## config.mk

```make
export PLATFORM = ihp-sg13g2
export DESIGN_NAME = uart_rx
export DESIGN_NICKNAME = d
export VERILOG_FILES = /design/src/rtl/uart_rx_pkg.sv /design/src/rtl/sync_2ff.sv /design/src/rtl/uart_rx.sv
export SDC_FILE = /design/constraint.sdc
export NUM_CORES = 1
export LEC_CHECK = 0
export BUFFER_PORTS_ARGS = -buffer_cell sg13g2_buf_2
export CORE_MARGIN = 30
export CORE_UTILIZATION = 40
export CTS_BUF_LIST = sg13g2_buf_4
export DETAILED_ROUTE_END_ITERATION = 10
export PLACE_DENSITY = 0.54
export SLEW_MARGIN = 5
export SYNTH_ARGS = -nofsm -noshare
export SYNTH_HDL_FRONTEND = slang
export SYNTH_SLANG_ARGS = --single-unit
```

## constraint.sdc

```tcl
create_clock -name i_clk -period 2.09 [get_ports i_clk]
set_input_delay 0.418 -clock i_clk [delete_from_list [all_inputs] [get_ports i_clk]]
set_output_delay 0.418 -clock i_clk [all_outputs]
set_load 0.01 [all_outputs]
```

## src/rtl/uart_rx_pkg.sv

```systemverilog
// Shared UART constants and baud divider helpers, common to uart_tx and uart_rx.
package uart_rx_pkg;
  localparam int DATA_BITS = 8;
  localparam int STOP_BITS = 1;

  // Clocks per bit, truncated to the 12-bit tick counter width.
  function automatic logic [11:0] calc_p(input int unsigned freq_hz, input int unsigned baud);
    return 12'(freq_hz / baud);
  endfunction

  // Half-bit count used to land on the middle of the start bit.
  function automatic logic [11:0] calc_h(input int unsigned freq_hz, input int unsigned baud);
    return calc_p(freq_hz, baud) >> 1;
  endfunction
endpackage

```

## src/rtl/sync_2ff.sv

```systemverilog
// Two-flop synchronizer for an asynchronous pin, with selectable reset level.
module sync_2ff #(
  parameter logic RST_VAL = 1'b1
) (
  input  logic i_clk,
  input  logic i_rst,
  input  logic i_d,
  output logic o_q
);
  logic meta;

  always_ff @(posedge i_clk) begin
    if (i_rst) begin
      meta <= RST_VAL;
      o_q  <= RST_VAL;
    end else begin
      meta <= i_d;
      o_q  <= meta;
    end
  end
endmodule

```

## src/rtl/uart_rx.sv

```systemverilog
// 8N1 UART receiver: mid-bit sampling, ready/done handshake, sticky framing-error
// and overrun flags.
module uart_rx
  import uart_rx_pkg::*;
#(
  parameter int unsigned FREQ_HZ   = 25_000_000,
  parameter int unsigned BAUD_RATE = 115_200
) (
  input  logic       i_clk,
  input  logic       i_rst,
  input  logic       i_rxd,
  input  logic       i_done,
  output logic [7:0] o_data,
  output logic       o_rdy,
  output logic       o_frame_err,
  output logic       o_overrun
);
  localparam logic [11:0] P        = calc_p(FREQ_HZ, BAUD_RATE);
  localparam logic [11:0] H        = calc_h(FREQ_HZ, BAUD_RATE);
  localparam logic [2:0]  LAST_BIT = 3'(DATA_BITS - 1);

  typedef enum logic [2:0] {IDLE, START, DATA, STOP, BREAK} state_t;

  state_t      state;
  logic [11:0] tick;
  logic [2:0]  bitcnt;
  logic [7:0]  shreg;
  logic        byte_done;
  logic        rxs;
  logic        stop_smp;

  sync_2ff #(.RST_VAL(1'b1)) u_sync (
    .i_clk (i_clk),
    .i_rst (i_rst),
    .i_d   (i_rxd),
    .o_q   (rxs)
  );

  assign stop_smp = (state == STOP) && (tick == P - 12'd1);

  always_ff @(posedge i_clk) begin
    if (i_rst) begin
      state       <= IDLE;
      tick        <= '0;
      bitcnt      <= '0;
      shreg       <= '0;
      byte_done   <= 1'b0;
      o_data      <= '0;
      o_rdy       <= 1'b0;
      o_frame_err <= 1'b0;
      o_overrun   <= 1'b0;
    end else begin
      byte_done <= 1'b0;
      tick      <= tick + 12'd1;
      case (state)
        IDLE: if (!rxs) begin
          state <= START;
          tick  <= '0;
        end
        START: if (tick == H - 12'd1) begin
          tick   <= '0;
          bitcnt <= '0;
          state  <= rxs ? IDLE : DATA;
        end
        DATA: if (tick == P - 12'd1) begin
          tick   <= '0;
          shreg  <= {rxs, shreg[7:1]};
          bitcnt <= bitcnt + 3'd1;
          if (bitcnt == LAST_BIT) state <= STOP;
        end
        STOP: if (stop_smp) begin
          tick <= '0;
          if (rxs) begin
            byte_done <= 1'b1;
            state     <= IDLE;
          end else begin
            state <= BREAK;
          end
        end
        // Held-low line must return high before a new start is looked for.
        BREAK: if (rxs) begin
          state <= IDLE;
          tick  <= '0;
        end
        default: begin
          state <= IDLE;
          tick  <= '0;
        end
      endcase

      // A completing byte beats a simultaneous i_done for o_rdy.
      if (byte_done)   begin
        o_data <= shreg;
        o_rdy  <= 1'b1;
      end else if (i_done) begin
        o_rdy  <= 1'b0;
      end
      o_overrun <= !i_done && (o_overrun || (byte_done && o_rdy));

      if (stop_smp && !rxs) o_frame_err <= 1'b1;
      else if (i_done)      o_frame_err <= 1'b0;
    end
  end
endmodule

```

# Word level (Yosys, flattened, before mapping)
# Index checks and enable logic that the tools add are counted.
# classes
n_mul,0
magnitude_cmp,0
n_bitwise,2
muxes,22
eq_ne,13
add_sub_neg,2
shift,0
reduce_logical,15
n_div,0
# op_table
op,n
12-bit 2-to-1 mux,5
12-bit one-hot mux with 5 select lines,1
3-bit 2-to-1 mux,9
3-bit one-hot mux with 5 select lines,1
12-bit by 1-bit adder with 12-bit output (second input constant),1
12-bit by 7-bit equality test with 1-bit output (second input constant),1
12-bit by 8-bit equality test with 1-bit output (second input constant),1
2-bit != test (second input constant),5
3-bit by 2-bit equality test with 1-bit output (second input constant),2
3-bit equality test (second input constant),2
3-bit one-hot mux with 2 select lines,1
6-bit AND reduction,1
2-bit nonzero test,3
1-bit logical AND,4
1-bit 2-to-1 mux,4
3-bit by 1-bit adder with 3-bit output (second input constant),1
3-bit by 1-bit equality test with 1-bit output (second input constant),1
3-bit logical NOT,1
3-bit AND reduction,1
3-bit OR reduction,1
1-bit logical NOT,2
2-bit 2-to-1 mux,1
2-bit by 1-bit != test with 1-bit output (second input constant),1
1-bit inverter,2
other kinds (2),2
# totals
rom_bits,0
mem_bits_rw,0
n_memories,0
in_bits,4
word_cells,65
latchBits,0
reg_bits,40
output_inout_bits,11

# Longest topological paths before layout
# Gate-level depths: netlist of the first run.
# depth
depth_word,4
ltp_mapped,7
mapped_depth_nobuf,5

# By module
# Synthesis of the first run repeated with hierarchy kept, for this count alone.
# unflattened
cells_unflattened,205
area_unflattened_um2,3598.0
# by_module_without_submodules
mod,seq_area_each_um2,n_inst,cells_per_inst,area_each_um2
uart_rx,1861.6,1,200,3474.6
sync_2ff,98.0,1,5,123.4

# Least setup slack after synthesis of the first run
# Ideal clock, no wire load.
# synth_path
path_kind,flip-flop to flip-flop
start,reg tick[9]
end,reg bitcnt[2]
setup_time_ps,138
slack_ps,974
required_time_ps,1952
path_stages_with_launch,7
period_less_slack_ps,1116
t_arrival_ps,979
path_buffers,1
path_cell_list,dfrbpq_1 -> nor4_2 -> nor2b_2 -> nand3_1 -> buf_4 -> a21o_1 -> a221oi_1
# synth_between
elab_chain_len,3
word_cells_on_any_way,5
cone_classes,eq/ne (4); reduce/logical (1)
# synth_rtl
element,line,source
start: declaration,uart_rx.sv:25,logic [11:0] tick;
start signal: assignment,uart_rx.sv:54,tick <= tick + 12'd1;
12-bit by 8-bit equality test with 1-bit output or 12-bit by 7-bit equality test with 1-bit output (tied branches),"uart_rx.sv:65, uart_rx.sv:60",
2-bit != test (no source line),-,
3-bit AND reduction (no source line) *,-,
end signal: assignment,uart_rx.sv:68,bitcnt <= bitcnt + 3'd1;
end: declaration,uart_rx.sv:26,logic [2:0] bitcnt;
# Every way passes the cells marked *; elsewhere a longest branch is shown, timed or not.
# A chain may end at the register's enable or synchronous reset.

# Final worst setup path of the first run
# layout_path
start,reg tick[7]
end,reg shreg[5]
# layout_between
elab_chain_len,2
# layout_rtl
element,line,source
12-bit by 8-bit equality test with 1-bit output,uart_rx.sv:65,DATA: if (tick == P - 12'd1) begin
2-bit AND reduction (no source line),-,
end signal: assignment,uart_rx.sv:67,"shreg <= {rxs, shreg[7:1]};"
end: declaration,uart_rx.sv:27,logic [7:0] shreg;
# No other way between the ends.

==> results.sh, run 1 <==
export IMPL_status="complete, no violations"
export IMPL_critPathMaxStageDelay_ns=0.24
export IMPL_drv_fanout=0
export IMPL_dpl_worst_slack_ns=0.684
export IMPL_cpMaxStageDelayCell="nor4_2"
export IMPL_netlist_area_mm2=0.00355
export IMPL_setup_violations=0
export IMPL_slew_headroom=0.890
export IMPL_p_leak_nw=286
export IMPL_gp_congestion=0.477
export IMPL_synth_warnings=1
export IMPL_post_cts_setup_buffers=0
export IMPL_crit_required_ns=2.18
export IMPL_regArea_mm2=0.00196
export IMPL_path_delay_family="simple AND/OR/NAND/NOR gates"
export IMPL_die_y_um=154
export IMPL_drive_gt1_frac=0.130
export IMPL_grt_pass1_vias=1471
export IMPL_postCtsHoldBufs=0
export IMPL_critPathArrivalTime_ns=1.53
export IMPL_drv_cap=0
export IMPL_insertedDiodeCount=0
export IMPL_tapcell_inserted=0
export IMPL_startpoint_type="register"
export IMPL_grt_usage=0.0319
export IMPL_cts_made_buffers=9
export IMPL_clock_latency_ns=0.23
export IMPL_synth_common_cells="40 x dfrbpq_1, 22 x nor2_1, 20 x nand2_1, 15 x a21oi_1, 13 x nand2b_1"
export IMPL_via_per_inst=5.24
export IMPL_core_mm2=0.00849
export IMPL_final_max_slew_viol_count=0
export IMPL_finalHoldViolations=0
export IMPL_drcViolationCount=0
export IMPL_rsz0062_at_grt="false"
export IMPL_whs_ns=0.284
export IMPL_grt_start_max_net_pins=9
export IMPL_port_buffers=14
export IMPL_vias=1372
export IMPL_dieWidth_um=154
export IMPL_dieArea_mm2=0.0238
export IMPL_crit_cells=6
export IMPL_synth_flop_cell="dfrbpq_1"
export IMPL_netlist_instances=198
export IMPL_grt_pass1_wl_mm=8.37
export IMPL_synth_area_leaders="dfrbpq_1 55%, mux2_2 4.5%, nor2_1 4.5%, nand2_1 4.1%, a21oi_1 3.8%"
export IMPL_clock_sinks=40
export IMPL_yosys_cell_count_top_type="dfrbpq_1"
export IMPL_fin_skew_ns=0.00667
export IMPL_cts_clk_slew_worst_paths_ns=0.04
export IMPL_placementRows=24
export IMPL_drt_pass1_iter_count=4
export IMPL_endpoint_kind="register"
export IMPL_period_share=0.688
export IMPL_cp_num_buf_inv=1
export IMPL_crit_type="reg2reg"
export IMPL_clock_path_buffers=2
export IMPL_min_path_cells=1
export IMPL_syn_avg_cell_area_um2=17.9
export IMPL_drt_iter0_drc=67
export IMPL_vdd_ir_drop_max_mv=2.14
export IMPL_yosysSeqAreaShare=0.552
export IMPL_setup_tns_ns=0
export IMPL_multiInputGateArea_mm2=0.00148
export IMPL_fin_nets=268
export IMPL_dpl_hpwl_mm=3.88
export IMPL_wl_per_cell_um=19.9
export IMPL_antenna_found_initial=0
export IMPL_reg2reg_slack_ns=0.65
export IMPL_worst_pin_slew_ns=0.275
export IMPL_synth_area_leader_cell="dfrbpq_1"
export IMPL_path_cells="nand2_1 -> nor4_2 -> nand3_1 -> buf_1 -> mux2_2 -> nor2b_1"
export IMPL_synth_cell_types=27
export IMPL_tritoncts="done"
export IMPL_overflow=0
export IMPL_cts_max_level=3
export IMPL_finalCriticalPeriod_ns=1.44
export IMPL_root_buffer="buf_4"
export IMPL_p_per_area_mw_per_mm2=344
export IMPL_reg2reg_depth=6
export IMPL_fillers=519
export IMPL_yosys_register_bits=40
export IMPL_ios=15
export IMPL_area_growth_pct=15.2
export IMPL_cp_max_fo=8
export IMPL_hold_path_class="reg2reg"
export IMPL_wl_mm=5.20
export IMPL_synth_top_area_frac=0.552
export IMPL_clock_fmax_mhz=696
export IMPL_setup_slack_ns=0.652
export IMPL_final_antenna_net_count=0
export IMPL_start_util=0.418
export IMPL_cts_resized_gates=0
[path summary, 6_finish.rpt]
| check | startpoint | end |
|---|---|---|
| setup / recovery | tick[7]$_SDFF_PP0_ | shreg[5]$_SDFFE_PP0P_ |
| hold reg to reg | u_sync.meta$_SDFF_PP1_ | u_sync.o_q$_SDFF_PP1_ |
| hold / removal | u_sync.meta$_SDFF_PP1_ | u_sync.o_q$_SDFF_PP1_ |
| setup reg to reg | tick[7]$_SDFF_PP0_ | shreg[5]$_SDFFE_PP0P_ |
[sequential cells by signal, indices dropped and copies added, names as in the netlist]
name,flops
state,3
tick,12
o_rdy,1
shreg,8
u_sync.meta,1
o_overrun,1
u_sync.o_q,1
o_data,8
o_frame_err,1
byte_done,1
bitcnt,3
[cells in the final DEF (no fill, tap or decap), types with 3 or more instances in the layout]
cell	count
a221oi_1	3
nor2b_1	8
xor2_1	5
buf_4	9
nand4_1	5
or2_1	3
mux2_2	8
nand2b_1	13
xnor2_1	9
nand2_1	20
nor2_1	22
nand3_1	6
buf_1	9
and2_1	6
tiehi	40
inv_1	7
dfrbpq_1	40
nor3_1	7
buf_2	14
a21oi_1	15
[power breakdown]
part	total (mW)	internal [mW]	switching (mW)
sequential	1.04	1.04	0.00553
clock	0.329	0.158	0.171
combinational	0.0352	0.0111	0.0241
[stage by stage]
stage,util,cells,instance area (um2),power (mW)
6_report,0.481,262,4090,1.41
3_3_place_gp,0.466,253,3960,1.09
3_5_place_dp,0.466,253,3960,1.09
2_1_floorplan,-,237,3830,1.08
5_1_grt,0.481,262,4090,1.46
4_1_cts,0.481,262,4090,1.43
[area by class of cell]
| type | count | area share |
|---|---|---|
| Sequential cell | 40 | 0.479 |
| Tie cell | 40 | 0.0710 |
| Inverter | 7 | 0.00932 |
| Multi-Input combinational cell | 143 | 0.361 |
| Clock buffer | 9 | 0.0320 |
| Timing Repair Buffer | 23 | 0.0470 |
[logic make-up after synthesis]
logic type | after synthesis | share of synthesized area
xor gates and xnor gates | 14 | 0.0573
and+or+nand+nor | 98 | 0.246
AOI/OAI and AO/OA | 22 | 0.0629
other | 1 | 0.00205
buffers and inverters | 14 | 0.0292
muxes | 9 | 0.0501
DFF | 40 | 0.552
[worst reg2reg max path, stage delays in order, from the launching register on]
cell,delay (ns)
dfrbpq_1,0.23
nand2_1,0.08
nor4_2,0.24
nand3_1,0.23
buf_1,0.23
mux2_2,0.19
nor2b_1,0.11
[metal layers]
layer / track usage / routed length, um
Metal4: 0 / 4
Metal5: 0 / 0
Metal3: 0.0554 / 2510
Metal2: 0.0744 / 2690
Power figures use the tool's default switching activity.
==> inputs of run 2 (changes only) <==
PLACE_DENSITY = 0.57   (was 0.54)
clock period = 1.2 ns   (was 2.09 ns; I/O delays follow)
==> run 2 against run 1 <==
Compared with the run above: die area is the same; total power is 74% higher; sequential power grew 75%; non-clock buffer count rose by 13; cell count increased by 5.0%; combinational power rose by 100%; critical path depth grew 1; maximum frequency is 27% higher; global-route usage is essentially flat; sequential share of layout area down 1.6 points; critical endpoint is now bitcnt[2]$_SDFFE_PP0P_; largest cell class unchanged.
==> results.sh, run 2 (synthesis gave the netlist of run 1 again) <==
export IMPL_hold_path_class="in2reg"
export IMPL_wl_mm=5.30
export IMPL_port_buffers=14
export IMPL_clock_sinks=40
export IMPL_placementRows=24
export IMPL_final_common_cell="tiehi"
export IMPL_grt_pass1_vias=1489
export IMPL_final_max_slew_viol_count=0
export IMPL_drcViolationCount=0
export IMPL_ios=15
export IMPL_reg2reg_slack_ns=0.07
export IMPL_grt_pass1_wl_mm=8.49
export IMPL_rr_startpoint="tick[11]$_SDFF_PP0_"
export IMPL_p_leak_nw=277
export IMPL_gp_congestion=0.484
export IMPL_power_mw=2.46
export IMPL_grt_usage=0.0321
export IMPL_antenna_found_initial=0
export IMPL_start_util=0.418
export IMPL_drv_fanout=0
export IMPL_drt_pass1_iter_count=4
export IMPL_dpl_hpwl_mm=4.03
export IMPL_setup_violations=0
export IMPL_vias=1421
export IMPL_clock_path_buffers=2
export IMPL_hold_path_end="o_overrun$_SDFF_PP0_"
export IMPL_cts_made_buffers=9
export IMPL_dieArea_mm2=0.0238
export IMPL_fin_util=0.501
export IMPL_crit_type="reg2reg"
export IMPL_insertedDiodeCount=0
export IMPL_hp_start="i_done"
export IMPL_finalHoldViolations=0
export IMPL_startpoint_type="register"
export IMPL_placed_area_mm2=0.00404
export IMPL_tritoncts="done"
export IMPL_largest_reg_flops=12
export IMPL_final_antenna_net_count=0
export IMPL_worst_pin_slew_ns=0.242
export IMPL_drive_gt1_frac=0.185
export IMPL_top_register="tick"
export IMPL_reg2reg_depth=7
export IMPL_overflow=0
export IMPL_fin_skew_ns=0.00641
export IMPL_area_growth_pct=19.9
export IMPL_wl_per_cell_um=19.3
export IMPL_crit_required_ns=1.29
export IMPL_tapcell_inserted=0
export IMPL_cts_max_level=3
export IMPL_p_per_area_mw_per_mm2=578
export IMPL_fin_nets=281
export IMPL_drt_iter0_drc=45
export IMPL_die_y_um=154
export IMPL_vdd_ir_drop_max_mv=4.42
export IMPL_finalCriticalPeriod_ns=1.13
export IMPL_cts_clk_slew_worst_paths_ns=0.04
export IMPL_reg_top3="tick: 12 flops, o_data: 8 flops, shreg: 8 flops"
export IMPL_layout_common_cells="40 x tiehi, 35 x dfrbpq_1, 22 x nor2_1, 20 x buf_2, 19 x nand2_1"
export IMPL_clock_latency_ns=0.23
export IMPL_critPathArrivalTime_ns=1.22
export IMPL_root_buffer="buf_4"
export IMPL_dieWidth_um=154
export IMPL_period_share=0.942
export IMPL_min_path_cells=2
export IMPL_finalInstanceArea_mm2=0.00425
export IMPL_via_per_inst=5.17
export IMPL_rsz0062_at_grt="true"
export IMPL_setup_tns_ns=0
export IMPL_drv_cap=0
export IMPL_core_mm2=0.00849
export IMPL_clock_fmax_mhz=885
export IMPL_endpoint_kind="register"
export IMPL_whs_ns=0.133
export IMPL_cp_max_fo=3
export IMPL_r2r_end="bitcnt[2]$_SDFFE_PP0P_"
export IMPL_slew_headroom=0.903
export IMPL_status="complete, no violations"
export IMPL_grt_start_max_net_pins=9
-- run 2: worst max path at each step --
stage / start / end / slack [ns] / depth (start not counted)
floorplan: tick[9]$_SDFF_PP0_ / bitcnt[2]$_SDFFE_PP0P_ / 0.08 / 6
global placement: tick[9]$_SDFF_PP0_ / tick[3]$_SDFF_PP0_ / 0.06 / 6
detailed placement: tick[9]$_SDFF_PP0_ / shreg[4]$_SDFFE_PP0P_ / 0.04 / 6
CTS: tick[8]$_SDFF_PP0_ / shreg[4]$_SDFFE_PP0P_ / 0.03 / 6
global route: tick[11]$_SDFF_PP0_ / bitcnt[2]$_SDFFE_PP0P_ / -0.01 / 7
finish: tick[11]$_SDFF_PP0_ / bitcnt[2]$_SDFFE_PP0P_ / 0.07 / 7
-- run 2: layout make-up --
| cell class | count | area, um2 |
|---|---|---|
| fillers | 515 | 4240 |
| inverters | 7 | 38.1 |
| multi-input cells | 143 | 1490 |
| tie cells | 40 | 290 |
| clock buffers | 9 | 131 |
| flip-flops and latches | 40 | 1970 |
| repair buffers | 36 | 337 |
-- run 2: layer usage --
metal / vias up / wire length, um / GRT usage
Metal5: - / 0 / 0
Metal4: 0 / 53 / 0
Metal3: 14 / 2470 / 0.0548
Metal2: 596 / 2770 / 0.0761
Metal1: 811 / - / -
-- run 2: timing repair --
action	in CTS	in global routing
endpoints found under the setup margin	0	12
resized for setup	0	14
setup buffers	0	5
hold buffers	0	0
-- run 2: power breakdown --
group	switching [mW]	internal (mW)	total [mW]
clock	0.295	0.275	0.570
combinational	0.0455	0.0254	0.0709
sequential	0.00725	1.81	1.82
-- run 2: worst max-delay path, stage by stage, from the launching register on --
cell	delay [ns]
dfrbpq_2	0.19
nor4_2	0.14
nor2b_2	0.14
nand3_1	0.10
buf_1	0.09
buf_2	0.08
a21o_1	0.11
a221oi_1	0.14
-- run 2: per-stage QoR --
step,setup slack [ns],cells
2_1_floorplan,0.0836,237
3_3_place_gp,0.0641,261
3_5_place_dp,0.0375,261
4_1_cts,0.0293,270
5_1_grt,-0.0107,275
6_report,0.0697,275
==> inputs of run 3 (changes only) <==
ABC_AREA = 1   (was unset)
==> run 3 against run 2 <==
Compared with the run above: largest cell class unchanged; critical endpoint is now state[2]$_SDFFE_PP0P_; cell count rose by 10%; sequential share of layout area up 0.46 points; core utilization down 0.47 points; synthesized area shrank 1.3%; via count grew 10%; critical path type unchanged; clock skew decreased by 0.0027 ns; die area decreased by 0.78%.
==> results.sh, run 3 <==
export IMPL_finalCriticalPeriod_ns=1.09
export IMPL_antenna_found_initial=0
export IMPL_drt_iter0_drc=77
export IMPL_fin_nets=309
export IMPL_setup_violations=0
export IMPL_drt_pass1_iter_count=4
export IMPL_port_buffers=14
export IMPL_wl_metal3_mm=2.65
export IMPL_netlist_area_mm2=0.00350
export IMPL_wl_per_cell_um=18.0
export IMPL_root_buffer="buf_4"
export IMPL_p_per_area_mw_per_mm2=715
export IMPL_synth_warnings=1
export IMPL_overflow=0
export IMPL_dp_cells=292
export IMPL_period_share=0.911
export IMPL_vdd_ir_drop_max_mv=6.51
export IMPL_grt_start_max_net_pins=9
export IMPL_placementRows=24
export IMPL_layout_common_cells="40 x dfrbpq_1, 40 x tiehi, 34 x inv_1, 25 x o21ai_1, 24 x a21oi_1"
export IMPL_synth_flop_cell="dfrbpq_1"
export IMPL_largest_reg_flops=12
export IMPL_postCtsHoldBufs=0
export IMPL_clock_latency_ns=0.22
export IMPL_hold_path_class="in2reg"
export IMPL_dieWidth_um=154
export IMPL_wl_mm=5.46
export IMPL_syn_avg_cell_area_um2=15.5
export IMPL_tapcell_inserted=0
export IMPL_netlist_instances=226
export IMPL_synth_area_leader_cell="dfrbpq_1"
export IMPL_dpl_hpwl_mm=4.35
export IMPL_top_layer_used="Metal4"
export IMPL_cts_max_level=3
export IMPL_reg_top3="tick: 12 flops, o_data: 8 flops, shreg: 8 flops"
export IMPL_grt_pass1_vias=1663
export IMPL_wl_metal4_um=43
export IMPL_ios=15
export IMPL_top_register="tick"
export IMPL_critPathArrivalTime_ns=1.21
export IMPL_area_growth_pct=19.7
export IMPL_drv_cap=0
export IMPL_final_max_slew_viol_count=0
export IMPL_cts_made_buffers=9
export IMPL_final_instance_count_excl_fill=303
export IMPL_p_leak_nw=277
export IMPL_drive_gt1_frac=0.129
export IMPL_tritoncts="done"
export IMPL_yosysSeqAreaShare=0.560
export IMPL_crit_type="reg2reg"
export IMPL_synth_cell_types=23
export IMPL_drcViolationCount=0
export IMPL_synth_common_cells="40 x dfrbpq_1, 34 x inv_1, 26 x nand2_1, 25 x o21ai_1"
export IMPL_cp_max_fo=4
export IMPL_start_util=0.415
export IMPL_clock_path_buffers=2
export IMPL_clock_fmax_mhz=915
export IMPL_synth_top_area_frac=0.560
export IMPL_insertedDiodeCount=0
export IMPL_synth_area_leaders="dfrbpq_1 56%, o21ai_1 6.5%, a21oi_1 6.2%, nand2_1 5.4%, inv_1 5.3%"
export IMPL_vias=1566
export IMPL_crit_required_ns=1.31
export IMPL_worst_pin_slew_ns=0.204
export IMPL_clock_sinks=40
export IMPL_final_antenna_net_count=0
export IMPL_yosys_register_bits=40
export IMPL_via_per_inst=5.17
export IMPL_yosys_cell_count_top_type="dfrbpq_1"
export IMPL_die_y_um=154
export IMPL_dieArea_mm2=0.0236
export IMPL_wl_metal2_mm=2.77
export IMPL_grt_pass1_wl_mm=9.09
export IMPL_whs_ns=0.138
export IMPL_core_mm2=0.00845
export IMPL_slew_headroom=0.919
export IMPL_grt_usage=0.0340
export IMPL_drv_fanout=0
export IMPL_startpoint_type="register"
export IMPL_gp_congestion=0.482
export IMPL_finalHoldViolations=0
export IMPL_endpoint_kind="register"
export IMPL_cts_clk_slew_worst_paths_ns=0.04
export IMPL_fin_skew_ns=0.00371
export IMPL_fillers=512
export IMPL_status="complete, no violations"
## run 3: cell count changes after synthesis, moves of 8 or more
cell,before,now
a21oi_1,15,24
inv_1,7,34
mux2_2,8,0
nand2b_1,13,2
o21ai_1,2,25
## run 3: layer usage
| layer | up-vias | GRT usage |
|---|---|---|
| Metal4 | 0 | 0.000572 |
| Metal5 | - | 0 |
| Metal2 | 661 | 0.0780 |
| Metal3 | 12 | 0.0592 |
| Metal1 | 893 | - |
## run 3: worst paths after layout
check | from | end | slack, ns | cells past startpoint
worst max-delay path | tick[10]$_SDFF_PP0_ | state[2]$_SDFFE_PP0P_ | 0.11 | 9
worst min-delay path | i_done | o_overrun$_SDFF_PP0_ | 0.14 | 2
worst max register to register | tick[10]$_SDFF_PP0_ | state[2]$_SDFFE_PP0P_ | 0.11 | 9
worst min register to register | u_sync.meta$_SDFF_PP1_ | u_sync.o_q$_SDFF_PP1_ | 0.27 | 1
## run 3: worst max-delay path, stage by stage, from the launching register on
cell and delay, ns:
dfrbpq_1 0.21, nor2_1 0.07, nand2_1 0.15, nor3_2 0.11, nand2_2 0.08, nand2_1 0.07, buf_1 0.10, nand4_1 0.11
nand2_1 0.06, nor2_1 0.03
## run 3: layout make-up
| class | count | area (um2) | share of cell area |
|---|---|---|---|
| clock buffers | 9 | 131 | 0.0312 |
| repair buffers | 35 | 298 | 0.0710 |
| tie cells | 40 | 290 | 0.0693 |
| multi-input cells | 145 | 1330 | 0.317 |
| flip-flops and latches | 40 | 1960 | 0.468 |
| inverters | 34 | 185 | 0.0442 |
## run 3: what timing repair did
action	4_1_cts	5_1_grt
gates resized for setup	0	6
setup buffers	0	2
endpoints found under the setup margin	0	18
hold endpoints to repair	0	0
## run 3: where the power goes
group          internal (mW)  switching [mW]
Clock                  0.275           0.283
Combinational          0.160           0.338
Sequential              1.90          0.0394
Total                   2.33           0.661
## run 3: cells by family after synthesis
logic type | share of synthesized area
other | 0.00207
AO/OA/AOI/OAI | 0.134
flip-flops | 0.560
buffers and inverters | 0.0663
AND/OR/NAND/NOR | 0.217
XOR/XNOR | 0.0207
## run 3: stage by stage
step	worst slack, ns	instance area, um2	total power [mW]	TNS, ns	util
finish	0.107	4190	3.00	0	0.496
global placement	0.0556	4010	2.43	0	0.475
CTS	0.0127	4140	3.00	0	0.491
detailed placement	0.0244	4010	2.43	0	0.475
global route	-0.0103	4190	3.14	-0.0176	0.496
floorplan	0.121	3780	2.29	0	-
